--- src/rtl/spi_burst_memory.sv ---
// spi_burst_memory: SPI-slave register memory with parametrised address and
// data widths, SPI mode 0/3, and burst transfers that auto-increment the
// address while chip select stays low. Pins are synchronised into clk.
module spi_burst_memory #(
    parameter int DATA_WIDTH  = 8,
    parameter int ADDR_WIDTH  = 7,
    parameter int SYNC_STAGES = 2,
    parameter int CPOL        = 0
) (
    input  logic clk,
    input  logic resetN,
    input  logic sclk_pin,
    input  logic cs_pin,
    input  logic mosi_pin,
    output logic miso_pin,
    output logic misoEnable,
    output logic writePulse
);

    localparam int MAX_BITS = (ADDR_WIDTH + 1 > DATA_WIDTH) ? ADDR_WIDTH + 1 : DATA_WIDTH;
    localparam int CNT_W    = $clog2(MAX_BITS);

    localparam logic [CNT_W-1:0] HDR_LAST  = CNT_W'(ADDR_WIDTH);
    localparam logic [CNT_W-1:0] DATA_LAST = CNT_W'(DATA_WIDTH - 1);
    localparam logic             SCLK_IDLE = (CPOL != 0);

    localparam logic [2:0] IDLE        = 3'd0;
    localparam logic [2:0] HEADER      = 3'd1;
    localparam logic [2:0] READ_LOAD   = 3'd2;
    localparam logic [2:0] READ_SHIFT  = 3'd3;
    localparam logic [2:0] WRITE_SHIFT = 3'd4;
    localparam logic [2:0] WRITE_STORE = 3'd5;

    logic [SYNC_STAGES-1:0] sclk_sync_q, sclk_sync_d;
    logic [SYNC_STAGES-1:0] cs_sync_q, cs_sync_d;
    logic [SYNC_STAGES-1:0] mosi_sync_q, mosi_sync_d;
    logic                   sclk_prev_q, sclk_prev_d;
    logic                   cs_armed_q, cs_armed_d;
    logic [2:0]             state_q, state_d;
    logic [ADDR_WIDTH-1:0]  addr_q, addr_d;
    logic [CNT_W-1:0]       bit_cnt_q, bit_cnt_d;
    logic [DATA_WIDTH-1:0]  shift_q, shift_d;
    logic                   miso_q, miso_d;
    logic                   miso_en_q, miso_en_d;
    logic                   write_pulse_q, write_pulse_d;

    logic [DATA_WIDTH-1:0]  mem [2**ADDR_WIDTH];

    logic sclk_s, cs_s, mosi_s;
    logic pos_pulse, neg_pulse;
    logic store_pending;

    assign sclk_s    = sclk_sync_q[SYNC_STAGES-1];
    assign cs_s      = cs_sync_q[SYNC_STAGES-1];
    assign mosi_s    = mosi_sync_q[SYNC_STAGES-1];
    assign pos_pulse = sclk_s & ~sclk_prev_q;
    assign neg_pulse = ~sclk_s & sclk_prev_q;

    // A write whose last bit lands together with the CS rise still commits.
    assign store_pending = (state_q == WRITE_STORE) ||
                           ((state_q == WRITE_SHIFT) && pos_pulse && (bit_cnt_q == DATA_LAST));

    assign miso_pin   = miso_q;
    assign misoEnable = miso_en_q;
    assign writePulse = write_pulse_q;

    // Shift each pin one stage deeper into the clk domain.
    always_comb begin
        sclk_sync_d = {sclk_sync_q[SYNC_STAGES-2:0], sclk_pin};
        cs_sync_d   = {cs_sync_q[SYNC_STAGES-2:0], cs_pin};
        mosi_sync_d = {mosi_sync_q[SYNC_STAGES-2:0], mosi_pin};
        sclk_prev_d = sclk_s;
    end

    // Transaction sequencer: header decode, read/write data phases, CS abort.
    always_comb begin
        // NOTE: every output of this block gets a default first so no path leaves it unassigned (no latches).
        state_d       = state_q;
        addr_d        = addr_q;
        bit_cnt_d     = bit_cnt_q;
        shift_d       = shift_q;
        miso_d        = miso_q;
        miso_en_d     = miso_en_q;
        write_pulse_d = 1'b0;
        // Only a genuinely observed idle-high CS arms decoding, so a CS held low
        // across reset release has to be cycled first.
        cs_armed_d    = cs_armed_q | cs_s;

        case (state_q)
            IDLE: begin
                miso_d    = 1'b0;
                miso_en_d = 1'b0;
                bit_cnt_d = '0;
                if (!cs_s && cs_armed_q) state_d = HEADER;
            end
            HEADER: begin
                if (pos_pulse) begin
                    if (bit_cnt_q == HDR_LAST) begin
                        bit_cnt_d = '0;
                        if (mosi_s) begin
                            state_d   = READ_LOAD;
                            miso_en_d = 1'b1;
                        end else begin
                            state_d = WRITE_SHIFT;
                        end
                    end else begin
                        addr_d    = {addr_q[ADDR_WIDTH-2:0], mosi_s};
                        bit_cnt_d = bit_cnt_q + CNT_W'(1);
                    end
                end
            end
            READ_LOAD: begin
                shift_d   = mem[addr_q];
                bit_cnt_d = '0;
                miso_en_d = 1'b1;
                state_d   = READ_SHIFT;
            end
            READ_SHIFT: begin
                if (neg_pulse) begin
                    miso_d  = shift_q[DATA_WIDTH-1];
                    shift_d = {shift_q[DATA_WIDTH-2:0], 1'b0};
                end
                if (pos_pulse) begin
                    if (bit_cnt_q == DATA_LAST) begin
                        bit_cnt_d = '0;
                        addr_d    = addr_q + ADDR_WIDTH'(1);
                        state_d   = READ_LOAD;
                    end else begin
                        bit_cnt_d = bit_cnt_q + CNT_W'(1);
                    end
                end
            end
            WRITE_SHIFT: begin
                if (pos_pulse) begin
                    shift_d = {shift_q[DATA_WIDTH-2:0], mosi_s};
                    if (bit_cnt_q == DATA_LAST) begin
                        bit_cnt_d     = '0;
                        write_pulse_d = 1'b1;
                        state_d       = WRITE_STORE;
                    end else begin
                        bit_cnt_d = bit_cnt_q + CNT_W'(1);
                    end
                end
            end
            WRITE_STORE: begin
                addr_d  = addr_q + ADDR_WIDTH'(1);
                state_d = cs_s ? IDLE : WRITE_SHIFT;
            end
            default: state_d = IDLE;
        endcase

        // CS high abandons whatever is in flight, except a committed store.
        if (cs_s && !store_pending) begin
            state_d   = IDLE;
            miso_d    = 1'b0;
            miso_en_d = 1'b0;
            bit_cnt_d = '0;
        end
    end

    // State and pin-synchroniser registers with asynchronous reset.
    always_ff @(posedge clk or negedge resetN) begin
        // NOTE: sequential state uses non-blocking assignments so every flop samples pre-edge values.
        if (!resetN) begin
            sclk_sync_q   <= {SYNC_STAGES{SCLK_IDLE}};
            // CS chain resets to "selected" so a reset value can never arm decoding.
            cs_sync_q     <= '0;
            mosi_sync_q   <= '0;
            sclk_prev_q   <= SCLK_IDLE;
            cs_armed_q    <= 1'b0;
            state_q       <= IDLE;
            addr_q        <= '0;
            bit_cnt_q     <= '0;
            shift_q       <= '0;
            miso_q        <= 1'b0;
            miso_en_q     <= 1'b0;
            write_pulse_q <= 1'b0;
        end else begin
            sclk_sync_q   <= sclk_sync_d;
            cs_sync_q     <= cs_sync_d;
            mosi_sync_q   <= mosi_sync_d;
            sclk_prev_q   <= sclk_prev_d;
            cs_armed_q    <= cs_armed_d;
            state_q       <= state_d;
            addr_q        <= addr_d;
            bit_cnt_q     <= bit_cnt_d;
            shift_q       <= shift_d;
            miso_q        <= miso_d;
            miso_en_q     <= miso_en_d;
            write_pulse_q <= write_pulse_d;
        end
    end

    // Memory write port, committed in the WRITE_STORE cycle.
    always_ff @(posedge clk) begin
        // NOTE: the array has no reset so it maps onto RAM; contents survive resetN.
        if (state_q == WRITE_STORE) mem[addr_q] <= shift_q;
    end

endmodule

--- config.mk ---
export PLATFORM = asap7
export DESIGN_NAME = spi_burst_memory
export DESIGN_NICKNAME = d
export VERILOG_FILES = /design/src/rtl/spi_burst_memory.sv
export SDC_FILE = /design/constraint.sdc
export NUM_CORES = 1
export LEC_CHECK = 0
export ABC_AREA = 0
export BUFFER_PORTS_ARGS = -buffer_cell BUFx2_ASAP7_75t_R
export CORE_MARGIN = 2.5
export CORE_UTILIZATION = 45
export CORNER = BC
export DETAILED_ROUTE_END_ITERATION = 10
export PLACE_DENSITY_LB_ADDON = 0.15
export REMOVE_ABC_BUFFERS = 1
export SLEW_MARGIN = 10
export SYNTH_ARGS = -nofsm -noshare
export SYNTH_HDL_FRONTEND = slang
export SYNTH_SLANG_ARGS = --single-unit
--- constraint.sdc ---
# times in ps, capacitances in fF
create_clock -name clk -period 300 [get_ports clk]
set_input_delay 30 -clock clk [delete_from_list [all_inputs] [get_ports clk]]
set_output_delay 30 -clock clk [all_outputs]
set_load 2 [all_outputs]
==> flow_summary.yaml, run 1 <==
critical_path:
  cp_top_family: "compound AO/OA/AOI/OAI gates"
  critical_path.cell_chain: "BUFx6f > INVx3 > BUFx6f > AO21x1 > AOI22x1 > AO33x2 > OA21x2 > AO221x1 > OA21x2"
  path_class: "register to register"
  cp_max_fo: 38
  cpPeakStageDelay_ps: 47
  crit_path_end_kind: "register"
  crit_required_ps: 378
  path_buf_inv: 3
  arrival_ps: 381
  slowest_stage: "DFFASRHQNx1"
  worstSetupStartpointType: "register"
pwr:
  internal_power_uw: 10500
  seqPwrFrac_pct: 34.1
  power.switching_uw: 6650
  total_leakage_power_uw: 0.572
  pwr-share-comb_pct: 42.6
  netSwitchingFraction_pct: 38.8
  peakVddDrop_uv: 10400
  power.density_nw_per_um2: 22000
  clockPowerShare_pct: 23.3
global_route:
  grt_usage_pct: 10.5
  grt_pass1_wl_um: 27500
  first_global_vias: 43200
  grt_max_degree: 67
  overflow: 0
floorplan:
  start_util_pct: 45.5
  die_x_um: 45.9
  rows: 150
  core_um2: 1660
  die-area_um2: 2110
  die_y_um: 45.9
  io-pin-count: 8
detailed_routing:
  num_vias: 51500
  wl_m4_um: 1460
  wl_m2_um: 7760
  vias_per_cell: 8.43
  first_pass_iters: 4
  wire_per_inst_um: 3.12
  drtIter0Drc: 1317
  finalWirelength_um: 19000
  drc: 0
  ant_nets: 0
  dr_wl_m3_um: 9510
clocking:
  clockBufferDepth: 3
  cts_sinks: 1056
  cts_root_buffer: "BUFx8"
  cts_tree: "built"
  cts_setup_buffers: 0
  clkTransAtPathRegs_ps: 17
  ctsHtreeMaxLevel: 2
  clk_latency_ps: 87
  numCtsBuffers: 55
yosys:
  synth_comb_area_leader: "compound AO/OA/AOI/OAI gates"
  yosys.area_share.xor_xnor_pct: 0
  synth_compound_area_share_pct: 26.8
  ys_seq_elements: 1056
  avgSynthCellArea_um2: 0.129
  synth_area_um2: 754
  synth_ff_type: "DFFHQNx1"
  synth_simple_gate_area_share_pct: 24.0
  yosysUniqueCellTypes: 37
  ys_seq_area_share_pct: 41.2
  synth_warnings: 1
  async_flop_share_pct: 3.03
  syn-instance-count: 5862
  yosys.area_share.adder_pct: 0
sta:
  fin_crit_sh_pct: 101
  setup_viol: 4
  tightest_slew_ps: 219
  grt_setup_unrepaired: "no"
  finalHoldViolCount: 0
  finalCriticalPeriod_ps: 303
  finalSetupTns_ps: -7.45
  finalClockSkew_ps: 12.2
  slew_headroom_pct: 31.7
  finalWorstSetupSlack_ps: -2.76
  fmax_ghz: 3.30
  slew_viol_final: 0
placement:
  placed_cell_area_um2: 754
  dp_hpwl_um: 12800
  finalWeightedCongestion: 0.586
  place.port_buffers: 7
cells_and_area:
  syn_to_final_growth_pct: 3.30
  final_area_um2: 779
  fin_nets: 5695
  drive_gt1_share_pct: 36.7
  n_antenna_cell: 0
hold_path:
  hold_class: "primary input to register"
run_status:
  status: "complete, but fails checks"
  violations: "negative setup slack"
flow_run:
  maxCapViolations: 0
==> worst reg2reg max path, stage delays in order (launching register included) <==
cell and delay (ps):
DFFASRHQNx1 47, BUFx6f 22, INVx3 29, BUFx6f 24
AO21x1 53, AOI22x1 12, AO33x2 41, OA21x2 24
AO221x1 25, OA21x2 17
==> through the flow <==
stage	setup slack, ps	power [µW]	hold WS (ps)	cells	util (%)
after floorplan	-3292	9470	13.1	5317	-
after global placement	24.8	13300	31.1	5987	45.5
after detailed placement	24.6	13300	31.3	5987	45.5
after CTS	11.9	17100	1.13	6109	47.0
after global routing	0.170	17500	5.79	6109	47.0
final	-2.76	17100	8.96	6109	47.0
==> cell type report <==
cell class | count | area (µm²)
clock buffer | 90 | 22.2
clock inverter | 10 | 0.758
fill | 8125 | 877
inverter | 378 | 16.6
multi-input combinational | 3851 | 383
sequential | 1056 | 311
tap | 376 | 11.0
tie | 32 | 1.40
timing repair buffer | 316 | 33.1
==> timing repair <==
action,in CTS,in global routing
hold endpoints to repair,35,0
endpoints found under the setup margin,0,3
hold buffers,22,0
resized for setup,0,2
==> logic make-up after synthesis <==
| kind of cell | after synthesis |
|---|---|
| simple gates | 2065 |
| buf+inv | 954 |
| other cells | 1 |
| flops | 1056 |
| compound gates | 1786 |
==> flip-flops by register name, indices dropped and copies added, names as in the netlist <==
register     count
sclk_sync_q      2
sclk_prev_q      1
mem           1024
cs_armed_q       1
writePulse       1
state_q          3
misoEnable       1
shift_q          8
bit_cnt_q        3
addr_q           7
cs_sync_q        2
miso_pin         1
mosi_sync_q      2
==> worst paths after layout <==
kind	startpoint	slack, ps	endpoint	cells past startpoint
setup / recovery	addr_q[0]	-3	shift_q[5]	9
hold / removal	cs_pin	9	cs_sync_q[0]	6
setup reg to reg	addr_q[0]	-3	shift_q[5]	9
hold reg to reg	sclk_sync_q[0]	29	sclk_sync_q[1]	1
max in group asynchronous	resetN	240	shift_q[7]	6
min in group asynchronous	resetN	12	bit_cnt_q[0]	6
==> synth_stat cells (all sizes together), types with 17 or more instances <==
library cell	number	area share, %
NOR2	18	0.21
OR3	307	3.6
OA211	368	5.7
AO21	175	2.0
DFFASRHQN	32	1.6
AO33	53	1.0
OAI21	17	0.26
AND3	156	1.8
INV	378	2.2
AOI21	586	9.1
NAND2	810	9.4
OA21	480	6.5
AND2	758	8.8
DFFHQN	1024	40
BUF	576	5.8
AOI22	71	1.4
==> layer usage <==
metal | vias up | GRT usage (%) | share of wire (%)
M1 | 19200 | - | -
M3 | 2472 | 21.9 | 50
M4 | 190 | 1.67 | 7.7
M7 | - | 0 | 0
M6 | 0 | 0 | 0
M2 | 29600 | 25.5 | 41
M5 | 2 | 1.33 | 1.6
==> placed cells by master (no fill, tap or decap), types with 5 or more instances in the layout <==
master       instances
AOI21x1            586
BUFx16f             52
OR2x2                7
INVx1              373
AND2x2             758
BUFx3              192
AOI221x1             6
DFFASRHQNx1         32
BUFx2               41
INVx3               11
BUFx4f              15
TIEHIx1             32
BUFx6f              93
AOI211x1             8
AND3x1             150
OR4x1                6
AO21x1             175
DFFHQNx1          1024
OA21x2             480
OAI22x1              6
NOR2x1              17
AND3x2               6
OA211x2            368
OAI21x1             17
NAND2x1            810
AO33x2              53
BUFx8                5
AOI22x1             71
OR3x1              305
==> power by group through the flow <==
stage                     clock (µW)  combinational, µW  sequential [µW]
final                           4000               7290             5830
after global routing            4160               7490             5840
after CTS                       4020               7240             5840
after detailed placement           0               7220             6030
after global placement             0               7230             6030
after floorplan                    0               2800             6670
(Power assumes the default switching activity.)
==> run 2: changes to the inputs <==
Settings changed: BUFFER_PORTS_ARGS -buffer_cell BUFx2_ASAP7_75t_R to -buffer_cell BUFx4_ASAP7_75t_R.
==> run 2 against run 1 <==
  * The flow now finishes without violations
  * Clock skew up 1.1 ps
  * Non-clock buffer count down 5
  * Power down 0.17%
  * Via count down 0.68%
  * Die area unchanged
  * Critical path type unchanged
  * Critical endpoint is now shift_q[6]
==> flow_summary.yaml, run 2 (same netlist as run 1, synthesis figures left out) <==
floorplan:
  start_util_pct: 45.5
  die_x_um: 45.9
  rows: 150
  core_um2: 1660
  die-area_um2: 2110
  io-pin-count: 8
  die_y_um: 45.9
placement:
  preCtsSetupSlack_ps: 20.3
  place.port_buffers: 7
  finalWeightedCongestion: 0.586
  dp_hpwl_um: 12400
  placed_cell_area_um2: 753
critical_path:
  crit_required_ps: 370
  arrival_ps: 369
  cpMostUsedCell: "BUFx6f"
  critical_path.cell_chain: "BUFx6f > BUFx6f > NAND2x1 > OA211x2 > OR3x1 > AO33x2 > OA21x2 > AOI211x1 > AOI221x1"
  cpPeakStageDelay_ps: 49
  path_buf_inv: 2
  cp_max_fo: 48
  cp_top_family: "compound AO/OA/AOI/OAI gates"
  worstSetupStartpointType: "register"
  path_class: "register to register"
  crit_path_end_kind: "register"
  slowest_stage: "DFFASRHQNx1"
detailed_routing:
  first_pass_iters: 4
  drtIter0Drc: 1116
  num_vias: 51200
  dr_wl_m3_um: 9080
  drc: 0
  wire_per_inst_um: 3.04
  vias_per_cell: 8.38
  finalWirelength_um: 18600
  wl_m2_um: 7710
  ant_nets: 0
  wl_m4_um: 1550
cells_and_area:
  largest_reg_flops: 1024
  final_area_um2: 779
  fin_nets: 5691
  final_cell_mix: "DFFHQNx1, NAND2x1, AND2x2, AOI21x1, OA21x2"
  regMostFlops: "mem"
  syn_to_final_growth_pct: 3.31
  final_common_cell: "DFFHQNx1"
  n_antenna_cell: 0
  reg_top3: "mem x1024, shift_q x8, addr_q x7"
  drive_gt1_share_pct: 36.6
sta:
  finalWorstSetupSlack_ps: 1.17
  finalCriticalPeriod_ps: 299
  setup_viol: 0
  tightest_slew_ps: 186
  fmax_ghz: 3.35
  finalClockSkew_ps: 13.2
  grt_setup_unrepaired: "no"
  fin_crit_sh_pct: 99.6
  finalHoldViolCount: 0
  slew_viol_final: 0
  slew_headroom_pct: 41.9
flow_run:
  maxCapViolations: 0
global_route:
  grt_pass1_wl_um: 26900
  first_global_vias: 43400
  grt_max_degree: 51
  grt_usage_pct: 10.2
  overflow: 0
clocking:
  ctsHtreeMaxLevel: 2
  clockBufferDepth: 3
  cts_tree: "built"
  cts_sinks: 1056
  clkTransAtPathRegs_ps: 21
  clk_latency_ps: 90
  numCtsBuffers: 56
  cts_root_buffer: "BUFx8"
pwr:
  total_leakage_power_uw: 0.571
  peakVddDrop_uv: 8680
  power.density_nw_per_um2: 21900
run_status:
  status: "finished clean"
hold_path:
  hold_class: "primary input to asynchronous set/reset pin"
## run 2: changes by cell type in the layout (fill, tap and decap cells not counted), moves of 2 or more
cell	previous run	this run
BUFx2	41	35
BUFx12	3	8
BUFx24	4	1
BUFx3	192	194
BUFx4	0	7
INVx3	11	9
BUFx4f	15	11
BUFx6f	93	90
## run 2: per-layer routing
layer  global-route usage (%)  vias up  part of all wire [%]
M3                       21.0     2548                    49
M5                       1.01        2                   1.3
M4                       1.83      163                   8.3
M2                       25.3    29200                    42
M1                          -    19200                     -
M6                          0        0                 0.016
M7                          0        -                     0
## run 2: worst paths after layout
kind,from,endpoint,slack [ps],depth (start not counted)
max,addr_q[0],shift_q[6],1,9
min,resetN,writePulse,7,6
max reg2reg,addr_q[0],shift_q[6],1,9
min reg2reg,cs_sync_q[0],cs_sync_q[1],24,1
max in group asynchronous,resetN,shift_q[2],239,6
min in group clk,sclk_pin,sclk_sync_q[0],12,6
## run 2: repair_timing
item                                    in CTS  in global routing
gates resized for setup                      0                  0
hold buffers                                20                  0
endpoints found under the hold margin       35                  0
setup buffers                                0                  4
endpoints found under the setup margin       0                  1
## run 2: final cells by class
class | count | area (µm²)
Timing Repair Buffer | 311 | 32.3
Fill cell | 8248 | 877
Clock buffer | 93 | 22.6
Tap cell | 376 | 11.0
Clock inverter | 10 | 1.31
Inverter | 378 | 16.6
Tie cell | 32 | 1.40
Multi-Input combinational cell | 3851 | 383
Sequential cell | 1056 | 311
## run 2: power by group
group	internal (µW)	switching (µW)	total, µW
combinational	2760	4420	7180
clock	2110	1950	4050
sequential	5640	222	5860
## run 2: stage by stage
step	setup TNS [ps]	cells	power [µW]	hold WS [ps]	utilization, %
after floorplan	-3144960	5317	9470	13.1	-
after global placement	0	5980	13200	31.0	45.5
after detailed placement	0	5980	13200	31.1	45.5
after CTS	0	6103	17100	5.23	47.0
after global routing	0	6107	17500	6.86	47.0
final	0	6107	17100	7.39	47.0
## run 2: worst min-delay path: cells and delay by family
kind	cells	cell delay, ps
buffers and inverters	6	98
==> run 3: changes to the inputs <==
Settings changed: ABC_AREA 0 to 1, GPL_TIMING_DRIVEN set to 0.
==> run 3 against run 2 <==
  * The flow now finishes with violations (negative setup slack)
  * Flip-flop and latch count is the same
  * Power grew 31%
  * Critical endpoint is now shift_q[7]
  * Final cell count grew 3.9%
  * Clock skew shrank 2.4 ps
==> flow_summary.yaml, run 3 <==
sta:
  finalWorstSetupSlack_ps: -69.0
  fin_crit_sh_pct: 123
  finalSetupTns_ps: -6365
  finalCriticalPeriod_ps: 369
  slew_headroom_pct: 32.0
  fmax_ghz: 2.71
  setup_viol: 507
  tightest_slew_ps: 218
  slew_viol_final: 0
  hold-worst-slack_ps: 8.99
  grt_setup_unrepaired: "yes"
  finalHoldViolCount: 0
  finalClockSkew_ps: 10.8
detailed_routing:
  drc: 0
  num_vias: 51100
  wire_per_inst_um: 3.10
  ant_nets: 0
  vias_per_cell: 8.06
  drtIter0Drc: 861
  first_pass_iters: 5
  finalWirelength_um: 19700
critical_path:
  cp_max_fo: 73
  rr_startpoint: "addr_q[0]"
  timing.critical_path.to: "shift_q[7]"
  reg2reg_slack_ps: -69
  cp-startpoint: "addr_q[0]"
  worstSetupStartpointType: "register"
  crit_required_ps: 366
  arrival_ps: 435
  r2r_cells: 13
  r2r-end: "shift_q[7]"
  crit_path_end_kind: "register"
  path_class: "register to register"
floorplan:
  rows: 151
  die-area_um2: 2120
  die_x_um: 46.1
  io-pin-count: 8
  die_y_um: 46.1
  start_util_pct: 45.4
  core_um2: 1670
pwr:
  power.density_nw_per_um2: 27100
  power.switching_uw: 9380
  total_leakage_power_uw: 0.549
  seqPwrFrac_pct: 29.7
  pwr-share-comb_pct: 51.3
  internal_power_uw: 13000
  clockPowerShare_pct: 19.1
  netSwitchingFraction_pct: 41.9
  peakVddDrop_uv: 15300
clocking:
  cts_root_buffer: "BUFx8"
  clockBufferDepth: 3
  cts_sinks: 1056
  cts_tree: "built"
  ctsHtreeMaxLevel: 2
  clkTransAtPathRegs_ps: 15
  numCtsBuffers: 56
  clk_latency_ps: 86
placement:
  place.port_buffers: 7
  placed_cell_area_um2: 761
  dp_hpwl_um: 11000
  preCtsSetupSlack_ps: -232
  finalWeightedCongestion: 0.551
global_route:
  overflow: 0
  grt_usage_pct: 10.6
  grt_max_degree: 74
  first_global_vias: 42100
  grt_pass1_wl_um: 27400
cells_and_area:
  fin_nets: 5928
  regMostFlops: "mem"
  final_common_cell: "NOR2x1"
  largest_reg_flops: 1024
  reg_top3: "mem x1024, shift_q x8, addr_q x7"
  final_area_um2: 827
  syn_to_final_growth_pct: 8.82
  drive_gt1_share_pct: 20.3
  final_cell_mix: "NOR2x1, DFFHQNx1, AO21x1, NAND2x1, INVx1"
  n_antenna_cell: 0
yosys:
  synth_ff_type: "DFFHQNx1"
  synth_most_common_cell: "NOR2x1"
  ys_seq_area_share_pct: 40.9
  avgSynthCellArea_um2: 0.128
  ys_seq_elements: 1056
  yosys-top-cells-count: "NOR2x1, DFFHQNx1, AO21x1, NAND2x1, INVx1"
  netlist.area_leader.share_pct: 39.3
  synth_area_um2: 760
  async_flop_share_pct: 3.03
  synthTopCellsByArea: "DFFHQNx1, NOR2x1, AO21x1"
  yosysTopAreaCell: "DFFHQNx1"
  yosysUniqueCellTypes: 46
  syn-instance-count: 5916
  synth_warnings: 1
flow_run:
  maxCapViolations: 0
run_status:
  violations: "negative setup slack"
  status: "complete, but fails checks"
hold_path:
  hold_class: "primary input to asynchronous set/reset pin"
## run 3: changes by cell type after synthesis, sizes merged, moves of 206 or more
cell	previous run	this run
NOR2	18	1179
AO21	175	977
AND2	758	77
OA211	368	1
OAI21	17	340
OR3	307	5
AOI21	586	313
NAND2	810	594
OA21	480	274
## run 3: metal layers
metal	part of all wire [%]	global-route usage [%]	routed length, µm
M2	42	27.1	8330
M3	47	21.1	9320
M6	0.0051	0.00577	1
M5	1.4	1.18	280
M7	0.030	0.0339	6
M4	8.9	1.77	1750
## run 3: timing repair
action	4_1_cts	5_1_grt
gates resized for setup	126	142
hold endpoints to repair	35	0
endpoints found under the setup margin	1039	663
pin swaps	56	47
hold buffers	19	0
setup buffers	118	69
gates cloned	31	23
## run 3: power groups by stage
stage	clock network (µW)	registers (µW)	logic (µW)
CTS	4280	6650	11200
detailed placement	0	6940	10400
global placement	0	7070	7390
global route	4420	6660	11900
finish	4270	6640	11500
floorplan	0	7030	7560
## run 3: stage by stage
| stage | total power [µW] | instances | util, % |
|---|---|---|---|
| 5_1_grt | 23000 | 6345 | 49.4 |
| 2_1_floorplan | 14600 | 5487 | - |
| 3_5_place_dp | 17400 | 5984 | 45.5 |
| 3_3_place_gp | 14500 | 5872 | 43.8 |
| 6_report | 22400 | 6345 | 49.4 |
| 4_1_cts | 22100 | 6253 | 48.4 |
## run 3: kinds of logic (layout without fill, tap and decap cells)
kind of cell    after synthesis  in the layout  share of synthesized area, %
xor+xnor                      3              3                        0.0633
other cells                   1             32                       0.00576
simple gates               2030           2044                          24.8
compound gates             1973           1973                          26.6
buf+inv                     853            859                          7.64
flops                      1056           1056                          40.9
## run 3: critical path, stage by stage, from the launching register on
cell and delay (ps):
DFFASRHQNx1 49, BUFx6f 17, BUFx16f 16, INVx13 8, BUFx3 17, BUFx16f 19, AND2x2 48, NOR2x1 12
OAI21x1 10, OAI22x1 21, OAI21x1 12, NAND3x1 23, OAI21x1 9, NAND2x1 10
## run 3: worst min path at each step
stage              endpoint        from  slack (ps)
6_report         cs_armed_q      resetN           9
3_3_place_gp     cs_armed_q  cs_armed_q          37
4_1_cts        bit_cnt_q[0]      resetN           4
3_5_place_dp     cs_armed_q  cs_armed_q          38
2_1_floorplan     addr_q[0]      resetN          13
5_1_grt        cs_sync_q[0]      cs_pin           5
## run 3: area by class of cell
type,count,area (µm²)
Clock buffer,93,24.5
Clock inverter,9,0.948
Inverter,393,19.0
Timing Repair Buffer,361,58.9
Fill cell,8278,847
Tie cell,32,1.40
Tap cell,378,11.0
Multi-Input combinational cell,4020,400
Sequential cell,1056,311
Timing Repair inverter,3,0.321
